--- src/rtl/mano_dr_isz_if.sv ---
// Bus-side signal bundle for the parametrised data register.
// master: control unit / bus side; slave: the register itself.
interface mano_dr_isz_if #(
    parameter int unsigned WIDTH = 16
);
    logic [WIDTH-1:0] IN;
    logic [2:0]       OP;
    logic [WIDTH-1:0] Q_DR;
    logic             ZERO;
    logic             WRAP;
    logic             BUSY;
    logic             SKIP;

    modport master (
        output IN,
        output OP,
        input  Q_DR,
        input  ZERO,
        input  WRAP,
        input  BUSY,
        input  SKIP
    );

    modport slave (
        input  IN,
        input  OP,
        output Q_DR,
        output ZERO,
        output WRAP,
        output BUSY,
        output SKIP
    );
endinterface

--- src/rtl/mano_dr_isz.sv ---
// Parametrised data register with LD/INC/DEC/CLR, wrap/zero flags and a
// two-cycle increment-and-skip-if-zero sequence.
module mano_dr_isz #(
    parameter int unsigned WIDTH   = 16,
    parameter logic [63:0] RST_VAL = 64'd0
) (
    input logic           CLK,
    input logic           RST_N,
    mano_dr_isz_if.slave  bus
);
    localparam logic [WIDTH-1:0] RstVal = RST_VAL[WIDTH-1:0];

    localparam logic IDLE  = 1'b0;
    localparam logic CHECK = 1'b1;

    localparam logic [2:0] OpHold = 3'b000;
    localparam logic [2:0] OpIsz  = 3'b001;
    localparam logic [2:0] OpLd   = 3'b100;
    localparam logic [2:0] OpInc  = 3'b101;
    localparam logic [2:0] OpDec  = 3'b110;
    localparam logic [2:0] OpClr  = 3'b111;

    logic [WIDTH-1:0] q_dr_q, q_dr_d;
    logic             wrap_q, wrap_d;
    logic             skip_q, skip_d;
    logic             state_q, state_d;

    always_comb begin
        q_dr_d  = q_dr_q;
        wrap_d  = wrap_q;
        skip_d  = 1'b0;
        state_d = state_q;
        if (state_q == CHECK) begin
            // Q_DR already holds the incremented value; OP is ignored here.
            skip_d  = (q_dr_q == '0);
            state_d = IDLE;
        end else begin
            case (bus.OP)
                OpLd: begin
                    q_dr_d = bus.IN;
                    wrap_d = 1'b0;
                end
                OpInc, OpIsz: begin
                    q_dr_d = q_dr_q + WIDTH'(1);
                    wrap_d = &q_dr_q;
                    if (bus.OP == OpIsz) state_d = CHECK;
                end
                OpDec: begin
                    q_dr_d = q_dr_q - WIDTH'(1);
                    wrap_d = (q_dr_q == '0);
                end
                OpClr: begin
                    q_dr_d = '0;
                    wrap_d = 1'b0;
                end
                OpHold: ;
                default: ;
            endcase
        end
    end

    always_ff @(posedge CLK) begin
        if (!RST_N) begin
            q_dr_q  <= RstVal;
            wrap_q  <= 1'b0;
            skip_q  <= 1'b0;
            state_q <= IDLE;
        end else begin
            q_dr_q  <= q_dr_d;
            wrap_q  <= wrap_d;
            skip_q  <= skip_d;
            state_q <= state_d;
        end
    end

    assign bus.Q_DR = q_dr_q;
    assign bus.ZERO = (q_dr_q == '0);
    assign bus.WRAP = wrap_q;
    assign bus.BUSY = (state_q == CHECK);
    assign bus.SKIP = skip_q;
endmodule
--- src/flat_wrapper.sv ---
// flat-port wrapper written by rule: the top's interface ports become plain ports
module mano_dr_isz_flat 
#(
    parameter int unsigned WIDTH   = 16,
    parameter logic [63:0] RST_VAL = 64'd0
)
  (CLK, RST_N, bus_IN, bus_OP, bus_Q_DR, bus_ZERO, bus_WRAP, bus_BUSY, bus_SKIP);
  mano_dr_isz_if #(.WIDTH(WIDTH)) bus_i ();
  input logic CLK;
  input logic RST_N;
  input wire logic [$bits(bus_i.IN)-1:0] bus_IN;
  input wire logic [$bits(bus_i.OP)-1:0] bus_OP;
  output wire logic [$bits(bus_i.Q_DR)-1:0] bus_Q_DR;
  output wire logic [$bits(bus_i.ZERO)-1:0] bus_ZERO;
  output wire logic [$bits(bus_i.WRAP)-1:0] bus_WRAP;
  output wire logic [$bits(bus_i.BUSY)-1:0] bus_BUSY;
  output wire logic [$bits(bus_i.SKIP)-1:0] bus_SKIP;
  assign bus_i.IN = bus_IN;
  assign bus_i.OP = bus_OP;
  assign bus_Q_DR = bus_i.Q_DR;
  assign bus_ZERO = bus_i.ZERO;
  assign bus_WRAP = bus_i.WRAP;
  assign bus_BUSY = bus_i.BUSY;
  assign bus_SKIP = bus_i.SKIP;
  mano_dr_isz #(.WIDTH(WIDTH), .RST_VAL(RST_VAL)) u_core (.CLK(CLK), .RST_N(RST_N), .bus(bus_i));
endmodule
--- config.mk ---
export PLATFORM = asap7
export DESIGN_NAME = mano_dr_isz_flat
export DESIGN_NICKNAME = d
export VERILOG_FILES = /design/src/rtl/mano_dr_isz_if.sv /design/src/rtl/mano_dr_isz.sv /design/src/flat_wrapper.sv
export SDC_FILE = /design/constraint.sdc
export NUM_CORES = 1
export LEC_CHECK = 0
export BUFFER_PORTS_ARGS = -buffer_cell BUFx2_ASAP7_75t_R
export CORE_UTILIZATION = 46
export CORNER = TC
export CTS_CLUSTER_DIAMETER = 50
export DETAILED_ROUTE_END_ITERATION = 7
export GPL_ROUTABILITY_DRIVEN = 1
export PLACE_DENSITY = 0.69
export SYNTH_ARGS = -nofsm -noshare
export SYNTH_HDL_FRONTEND = slang
export SYNTH_SLANG_ARGS = --single-unit
--- constraint.sdc ---
# times in ps, capacitances in fF
create_clock -name CLK -period 1140 [get_ports CLK]
set_clock_uncertainty 10 [all_clocks]
set_input_delay 57 -clock CLK [delete_from_list [all_inputs] [get_ports CLK]]
set_output_delay 57 -clock CLK [all_outputs]
set_load 1 [all_outputs]
==> run_summary.xml, run 1 <==
<?xml version="1.0" encoding="UTF-8"?>
<metrics>
  <group name="timing">
    <metric name="setup_violations" unit="">0</metric>
    <metric name="finalHoldViolations" unit="">0</metric>
    <metric name="setup_slack" unit="ps">717.5</metric>
    <metric name="grt_setup_unrepaired" unit="">false</metric>
    <metric name="highest_clock_rate" unit="GHz">2.367</metric>
    <metric name="layout_worst_path_cycle_share" unit="%">37.06</metric>
    <metric name="drv_slew" unit="">0</metric>
    <metric name="max_slew.worst_pin.slew" unit="ps">165.0</metric>
    <metric name="period_needed" unit="ps">422.5</metric>
    <metric name="relative_slew_slack" unit="%">48.44</metric>
    <metric name="hold_slack" unit="ps">25.83</metric>
    <metric name="tns" unit="ps">0</metric>
  </group>
  <group name="final_layout">
    <metric name="final_common_cell" unit="">BUFx2</metric>
    <metric name="num_antenna_cells" unit="">0</metric>
    <metric name="final_cell_area" unit="sq um">33.62</metric>
    <metric name="most-common-layout-cells" unit="">BUFx2 (43), AO21x1 (32), INVx1 (27)</metric>
    <metric name="sequential_cell_area" unit="sq um">5.540</metric>
    <metric name="finalNetCount" unit="">305</metric>
    <metric name="area_growth_from_synthesis_to_layout" unit="%">9.548</metric>
    <metric name="final_layout_size_suffix_gt1_share" unit="%">39.36</metric>
    <metric name="layout.filler_cells" unit="">362</metric>
    <metric name="multi_input_area" unit="sq um">21.71</metric>
  </group>
  <group name="drt">
    <metric name="m3_wirelength" unit="microns">346</metric>
    <metric name="detailroute.via_count" unit="">2702</metric>
    <metric name="viasPerCell" unit="">7.947</metric>
    <metric name="drtPass1Iterations" unit="">2</metric>
    <metric name="routedWlPerCell" unit="microns">2.229</metric>
    <metric name="wl" unit="microns">758</metric>
    <metric name="dr_wl_m4" unit="microns">79</metric>
    <metric name="remaining_drc_errors" unit="">0</metric>
    <metric name="detail-route-antenna-nets" unit="">0</metric>
    <metric name="detailedRoute.firstIterationViolations" unit="">77</metric>
    <metric name="wl_m2" unit="microns">312</metric>
  </group>
  <group name="grt">
    <metric name="first_global_vias" unit="">2370</metric>
    <metric name="grt_usage" unit="%">8.927</metric>
    <metric name="wire_length_of_the_first_global_routing_pass" unit="mm">1.156</metric>
    <metric name="grt_start_max_net_pins" unit="">33</metric>
    <metric name="grt_overflow_total" unit="">0</metric>
  </group>
  <group name="synth">
    <metric name="synthDominantCellAreaShare" unit="%">18.05</metric>
    <metric name="dominant_combinational_cell_family_by_area_after_synthesis" unit="">compound AO/OA/AOI/OAI gates</metric>
    <metric name="synthesis.nets" unit="">283</metric>
    <metric name="post_synth_num_cell_types" unit="">41</metric>
    <metric name="synth_top_cells_by_area" unit="">DFFHQNx1 (18%), AO21x1 (9.1%), OA21x2 (6.3%), AND4x1 (4.7%), AO221x1 (4.3%)</metric>
    <metric name="synthesis.area" unit="sq um">30.69</metric>
    <metric name="synth-xor-area-share" unit="%">4.228</metric>
    <metric name="synth-compound-area-share" unit="%">39.48</metric>
    <metric name="synth_seq_area_share" unit="%">18.05</metric>
    <metric name="synth-seq-cells" unit="">19</metric>
    <metric name="yosysWarnings" unit="">1</metric>
    <metric name="synthAdderAreaFrac" unit="%">0.6651</metric>
    <metric name="synth_cells" unit="">261</metric>
    <metric name="postSynthAreaPerCell" unit="sq um">0.1176</metric>
    <metric name="synth-simple-area-share" unit="%">26.37</metric>
    <metric name="synth_top_area_cell" unit="">DFFHQNx1</metric>
  </group>
  <group name="pwr">
    <metric name="power.net_switching" unit="mW">0.02529</metric>
    <metric name="leakage" unit="nW">26.57</metric>
    <metric name="power.internal" unit="mW">0.04247</metric>
    <metric name="power.switching_fraction" unit="%">37.30</metric>
    <metric name="clockPowerShare" unit="%">20.2</metric>
    <metric name="power.density_cell_area" unit="nW/um^2">2016</metric>
    <metric name="irDropWorstVdd" unit="mV">0.4756</metric>
    <metric name="power.share.combinational" unit="%">40.6</metric>
    <metric name="power.share.sequential" unit="%">39.2</metric>
  </group>
  <group name="worst_hold_path">
    <metric name="worst_hold_path.num_cells" unit="">3</metric>
    <metric name="hold_path_startpoint" unit="">bus_OP[2]</metric>
    <metric name="min_delay_worst_endpoint" unit="">u_core.bus.BUSY</metric>
    <metric name="hold_path_class" unit="">primary input to flop</metric>
  </group>
  <group name="floorplanning">
    <metric name="height_of_the_die" unit="microns">10.17</metric>
    <metric name="num_io_pins" unit="">41</metric>
    <metric name="start_util" unit="%">48.39</metric>
    <metric name="area_of_the_die" unit="sq um">103.4</metric>
    <metric name="dieWidth" unit="microns">10.17</metric>
    <metric name="num_rows" unit="">29</metric>
    <metric name="placeableCoreArea" unit="sq um">63.42</metric>
  </group>
  <group name="worst_setup_path">
    <metric name="crit_chain" unit="">BUFx2 -&gt; INVx2 -&gt; AND2x4 -&gt; INVx5 -&gt; FAx1 -&gt; INVx1 -&gt; OR4x1 -&gt; AOI22x1 -&gt; AO32x1 -&gt; AND4x1 -&gt; OA31x2</metric>
    <metric name="reg2reg_start" unit="">u_core.bus.Q_DR[1]</metric>
    <metric name="cp.buffers_inverters" unit="">4</metric>
    <metric name="critPathSlowestCell" unit="">FAx1</metric>
    <metric name="timing.reg2reg.worst_path_depth" unit="">7</metric>
    <metric name="total_stage_count_of_the_critical_path" unit="">11</metric>
    <metric name="cp_top_family" unit="">buffers and inverters</metric>
    <metric name="regToRegEndpoint" unit="">u_core.bus.Q_DR[14]</metric>
    <metric name="worst-r2r-setup-slack" unit="ps">764</metric>
    <metric name="worst_setup_path_start_kind" unit="">primary input</metric>
    <metric name="critPathArrivalTime" unit="ps">450</metric>
    <metric name="end_kind" unit="">flop</metric>
    <metric name="required" unit="ps">1167</metric>
    <metric name="slowest_delay" unit="ps">51</metric>
    <metric name="cp_max_fo" unit="">32</metric>
    <metric name="critical_path_class" unit="">primary input to flop</metric>
  </group>
  <group name="place">
    <metric name="place.detailed.hpwl" unit="microns">535.8</metric>
    <metric name="placement.setup.worst_slack" unit="ps">666.7</metric>
    <metric name="finalWeightedCongestion" unit="">0.5327</metric>
    <metric name="post_dp_cell_area" unit="sq um">33.20</metric>
    <metric name="numPortBuffers" unit="">40</metric>
  </group>
  <group name="outcome">
    <metric name="outcome" unit="">complete, no violations</metric>
  </group>
  <group name="clock_tree">
    <metric name="cts_tree" unit="">built</metric>
    <metric name="ctsRootBufferMaster" unit="">BUFx2</metric>
    <metric name="cts_max_path_buffers" unit="">2</metric>
    <metric name="cts_hold_buffers" unit="">0</metric>
    <metric name="insertion_delay" unit="ps">50</metric>
    <metric name="numCtsBuffers" unit="">3</metric>
    <metric name="cts_htree_levels" unit="">1</metric>
    <metric name="clk_transition_reported_paths" unit="ps">38</metric>
    <metric name="post-cts-setup-buffer-count" unit="">0</metric>
    <metric name="cts_repair_resize_count" unit="">0</metric>
    <metric name="num_clock_sinks" unit="">19</metric>
  </group>
  <group name="flow_run">
    <metric name="max_cap_viol_count" unit="">0</metric>
  </group>
</metrics>
-- per-layer routing --
layer  share of wire (%)  GRT usage, %  vias up
M6                     0             0        0
M4                    10         2.135       20
M5                   2.5         1.805        0
M1                     -             -     1017
M7                     0             0        -
M3                    46         17.40      206
M2                    41         21.88     1459
-- synth_stat cells --
master,instances
AO21x1,32
AND2x2,14
NOR2x1,7
OA211x2,9
AOI211x1,2
INVx2,1
OR4x1,10
NAND2x1,5
OAI22x1,1
AO32x1,1
AO221x1,9
BUFx6f,1
OAI21x1,1
AO211x2,3
OA31x2,6
XNOR2x1,1
AND3x1,11
OA22x2,2
BUFx4f,1
AND2x4,2
DFFHQNx1,19
BUFx2,12
INVx5,1
AND4x2,1
AO22x1,4
AND4x1,14
OR5x1,3
BUFx12f,1
AND5x1,4
OA33x2,1
BUFx3,8
NOR3x1,3
OR3x1,7
OA21x2,19
INVx1,27
FAx1,1
OR2x2,1
AOI22x1,3
AOI21x1,4
AOI221x1,2
XNOR2x2,7
-- per-stage QoR --
stage                     cells  total power [mW]  utilization (%)
after global placement      336           0.05477            52.34
after CTS                   340           0.06765            53.01
after global routing        340           0.06950            53.01
after detailed placement    336           0.05475            52.34
after floorplan             261           0.05076                -
final                       340           0.06779            53.01
-- power groups by stage --
stage	Combinational (mW)	Clock, mW	Sequential, mW
after global placement	0.0274	0	0.0274
after floorplan	0.0265	0	0.0243
after CTS	0.0275	0.0137	0.0265
final	0.0275	0.0137	0.0266
after detailed placement	0.0274	0	0.0273
after global routing	0.0286	0.0140	0.0268
-- area by class of cell --
class	count	area share [%]
multi-input combinational	190	64.57
sequential	19	16.48
timing repair buffer	40	8.673
tap	58	5.030
inverter	29	3.990
clock buffer	4	1.258
-- state kept, by name, indices dropped and copies added, names as in the netlist --
register,cells
u_core.bus.Q_DR,16
u_core.bus.BUSY,1
u_core.bus.SKIP,1
u_core.bus.WRAP,1
-- cells by family after synthesis --
logic type | count (synthesis)
AO/OA/AOI/OAI | 99
adder cells (fa/ha/maj) | 1
flip-flops | 19
buffers and inverters | 52
AND/OR/NAND/NOR | 82
XOR/XNOR | 8
-- worst reg2reg max path, stage delays in order (launching register included) --
cell and delay [ps]:
DFFHQNx1 88, FAx1 60, INVx1 31, OR4x1 44
AOI22x1 29, AO32x1 41, AND4x1 34, OA31x2 27
-- worst max-delay path by stage --
stage                          from                  end
after floorplan           bus_OP[1]  u_core.bus.Q_DR[14]
after global placement    bus_OP[0]  u_core.bus.Q_DR[14]
final                     bus_OP[0]  u_core.bus.Q_DR[14]
after detailed placement  bus_OP[0]  u_core.bus.Q_DR[14]
after CTS                 bus_OP[0]  u_core.bus.Q_DR[14]
after global routing      bus_OP[0]  u_core.bus.Q_DR[14]
Note: power is estimated with default switching activity, not from simulation.
==> run 2: changes to the inputs <==
Clock period 1140 ps to 440 ps, I/O delays scaled along.
==> run 2 against run 1 <==
Net effect:
- core utilization up 0.80 points
- via count down 0.11%
- setup slack worse by 650 ps
- routed wire length up 1.2%
- flip-flop and latch count unchanged
- largest cell class unchanged
- final cell count up 2.4%
- global-route usage up 0.29 points
- combinational power rose to 2.6 times the previous value
- total power up 150%
- hold slack worse by 23 ps
- non-clock buffer count up 8
==> run_summary.xml, run 2 (synthesis results as in run 1) <==
<?xml version="1.0" encoding="UTF-8"?>
<metrics>
  <group name="worst_setup_path">
    <metric name="cp_max_fo" unit="">9</metric>
    <metric name="critPathArrivalTime" unit="ps">403</metric>
    <metric name="critical_path_class" unit="">flop to flop</metric>
    <metric name="critPathSlowestCell" unit="">DFFHQNx1</metric>
    <metric name="worst_setup_path_start_kind" unit="">flop</metric>
    <metric name="crit_chain" unit="">FAx1 -&gt; INVx1 -&gt; OR4x1 -&gt; AOI22x1 -&gt; AO32x1 -&gt; AND4x1 -&gt; OA31x2</metric>
    <metric name="required" unit="ps">469</metric>
    <metric name="end_kind" unit="">flop</metric>
    <metric name="cp_top_family" unit="">compound AO/OA/AOI/OAI gates</metric>
    <metric name="cp.buffers_inverters" unit="">1</metric>
    <metric name="slowest_delay" unit="ps">86</metric>
  </group>
  <group name="timing">
    <metric name="tns" unit="ps">0</metric>
    <metric name="highest_clock_rate" unit="GHz">2.668</metric>
    <metric name="grt_setup_unrepaired" unit="">false</metric>
    <metric name="period_needed" unit="ps">374.8</metric>
    <metric name="relative_slew_slack" unit="%">63.06</metric>
    <metric name="setup_slack" unit="ps">65.21</metric>
    <metric name="setup_violations" unit="">0</metric>
    <metric name="layout_worst_path_cycle_share" unit="%">85.18</metric>
    <metric name="finalHoldViolations" unit="">0</metric>
    <metric name="drv_slew" unit="">0</metric>
    <metric name="max_slew.worst_pin.slew" unit="ps">118.2</metric>
  </group>
  <group name="place">
    <metric name="finalWeightedCongestion" unit="">0.5355</metric>
    <metric name="post-place-cells" unit="">340</metric>
    <metric name="placement.setup.worst_slack" unit="ps">49.82</metric>
    <metric name="place.detailed.hpwl" unit="microns">556.6</metric>
    <metric name="numPortBuffers" unit="">40</metric>
  </group>
  <group name="clock_tree">
    <metric name="num_clock_sinks" unit="">19</metric>
    <metric name="cts_htree_levels" unit="">1</metric>
    <metric name="cts_repair_resize_count" unit="">0</metric>
    <metric name="cts_hold_buffers" unit="">4</metric>
    <metric name="insertion_delay" unit="ps">49</metric>
    <metric name="ctsRootBufferMaster" unit="">BUFx2</metric>
    <metric name="clk_transition_reported_paths" unit="ps">36</metric>
    <metric name="post-cts-setup-buffer-count" unit="">0</metric>
    <metric name="cts_max_path_buffers" unit="">2</metric>
    <metric name="cts_tree" unit="">built</metric>
    <metric name="numCtsBuffers" unit="">3</metric>
  </group>
  <group name="grt">
    <metric name="grt_start_max_net_pins" unit="">32</metric>
    <metric name="wire_length_of_the_first_global_routing_pass" unit="mm">1.201</metric>
    <metric name="grt_overflow_total" unit="">0</metric>
    <metric name="first_global_vias" unit="">2423</metric>
    <metric name="grt_usage" unit="%">9.216</metric>
  </group>
  <group name="final_layout">
    <metric name="largest_register_ff_count" unit="">16</metric>
    <metric name="finalNetCount" unit="">313</metric>
    <metric name="area_growth_from_synthesis_to_layout" unit="%">11.21</metric>
    <metric name="final_layout_size_suffix_gt1_share" unit="%">41.03</metric>
    <metric name="num_antenna_cells" unit="">0</metric>
    <metric name="most-common-layout-cells" unit="">BUFx2 (48), AO21x1 (32), INVx1 (27)</metric>
    <metric name="finish.cell_count_without_fillers" unit="">348</metric>
    <metric name="final_common_cell" unit="">BUFx2</metric>
  </group>
  <group name="floorplanning">
    <metric name="area_of_the_die" unit="sq um">103.4</metric>
    <metric name="height_of_the_die" unit="microns">10.17</metric>
    <metric name="num_rows" unit="">29</metric>
    <metric name="start_util" unit="%">48.39</metric>
    <metric name="placeableCoreArea" unit="sq um">63.42</metric>
    <metric name="num_io_pins" unit="">41</metric>
    <metric name="dieWidth" unit="microns">10.17</metric>
  </group>
  <group name="drt">
    <metric name="detailedRoute.firstIterationViolations" unit="">57</metric>
    <metric name="detailroute.via_count" unit="">2699</metric>
    <metric name="wl" unit="microns">767</metric>
    <metric name="drtPass1Iterations" unit="">2</metric>
    <metric name="remaining_drc_errors" unit="">0</metric>
    <metric name="viasPerCell" unit="">7.756</metric>
    <metric name="routedWlPerCell" unit="microns">2.204</metric>
    <metric name="detail-route-antenna-nets" unit="">0</metric>
  </group>
  <group name="worst_hold_path">
    <metric name="hold_path_class" unit="">primary input to flop</metric>
  </group>
  <group name="pwr">
    <metric name="power.density_cell_area" unit="nW/um^2">4937</metric>
    <metric name="leakage" unit="nW">27.11</metric>
    <metric name="irDropWorstVdd" unit="mV">1.057</metric>
    <metric name="report.power.total" unit="mW">0.1685</metric>
  </group>
  <group name="outcome">
    <metric name="outcome" unit="">complete, no violations</metric>
  </group>
  <group name="flow_run">
    <metric name="max_cap_viol_count" unit="">0</metric>
  </group>
</metrics>
## run 2: report_power, final
group	internal (mW)	switching, mW	leakage [nW]
clock network	0.00930	0.0177	0.273
logic	0.0377	0.0349	22.5
registers	0.0568	0.0121	4.30
## run 2: stage by stage
step                instance area, sq um  utilization [%]  hold slack (ps)
global placement                   33.55            52.90            48.29
detailed placement                 33.55            52.90            48.55
global route                       34.13            53.82           0.5407
CTS                                34.13            53.82            1.614
finish                             34.13            53.82            2.530
floorplan                          30.69                -            24.20
## run 2: worst reg2reg max path: stages (launching register included)
cell      delay (ps)
DFFHQNx1          86
FAx1              61
INVx1             32
OR4x1             45
AOI22x1           29
AO32x1            41
AND4x1            34
OA31x2            27
## run 2: path summary, 6_finish.rpt
kind	start	end	slack (ps)	cells after the start
setup / recovery	u_core.bus.Q_DR[1]	u_core.bus.Q_DR[14]	65	7
hold / removal	bus_IN[4]	u_core.bus.Q_DR[4]	3	3
setup reg to reg	u_core.bus.Q_DR[1]	u_core.bus.Q_DR[14]	65	7
hold reg to reg	u_core.bus.WRAP	u_core.bus.WRAP	47	1
## run 2: final cells by class
type	instances	area (sq um)
multi-input combinational	190	21.71
timing repair buffer	48	3.558
clock buffer	4	0.2916
inverter	29	1.341
tap	58	1.691
sequential	19	5.540
fill	352	29.29
## run 2: per-layer routing
layer	GRT usage (%)	vias to the layer above	wire, microns
M4	2.780	24	89
M1	-	1032	-
M5	1.973	0	17
M2	22.01	1439	303
M3	17.93	204	355
M7	0	-	0
M6	0	0	0
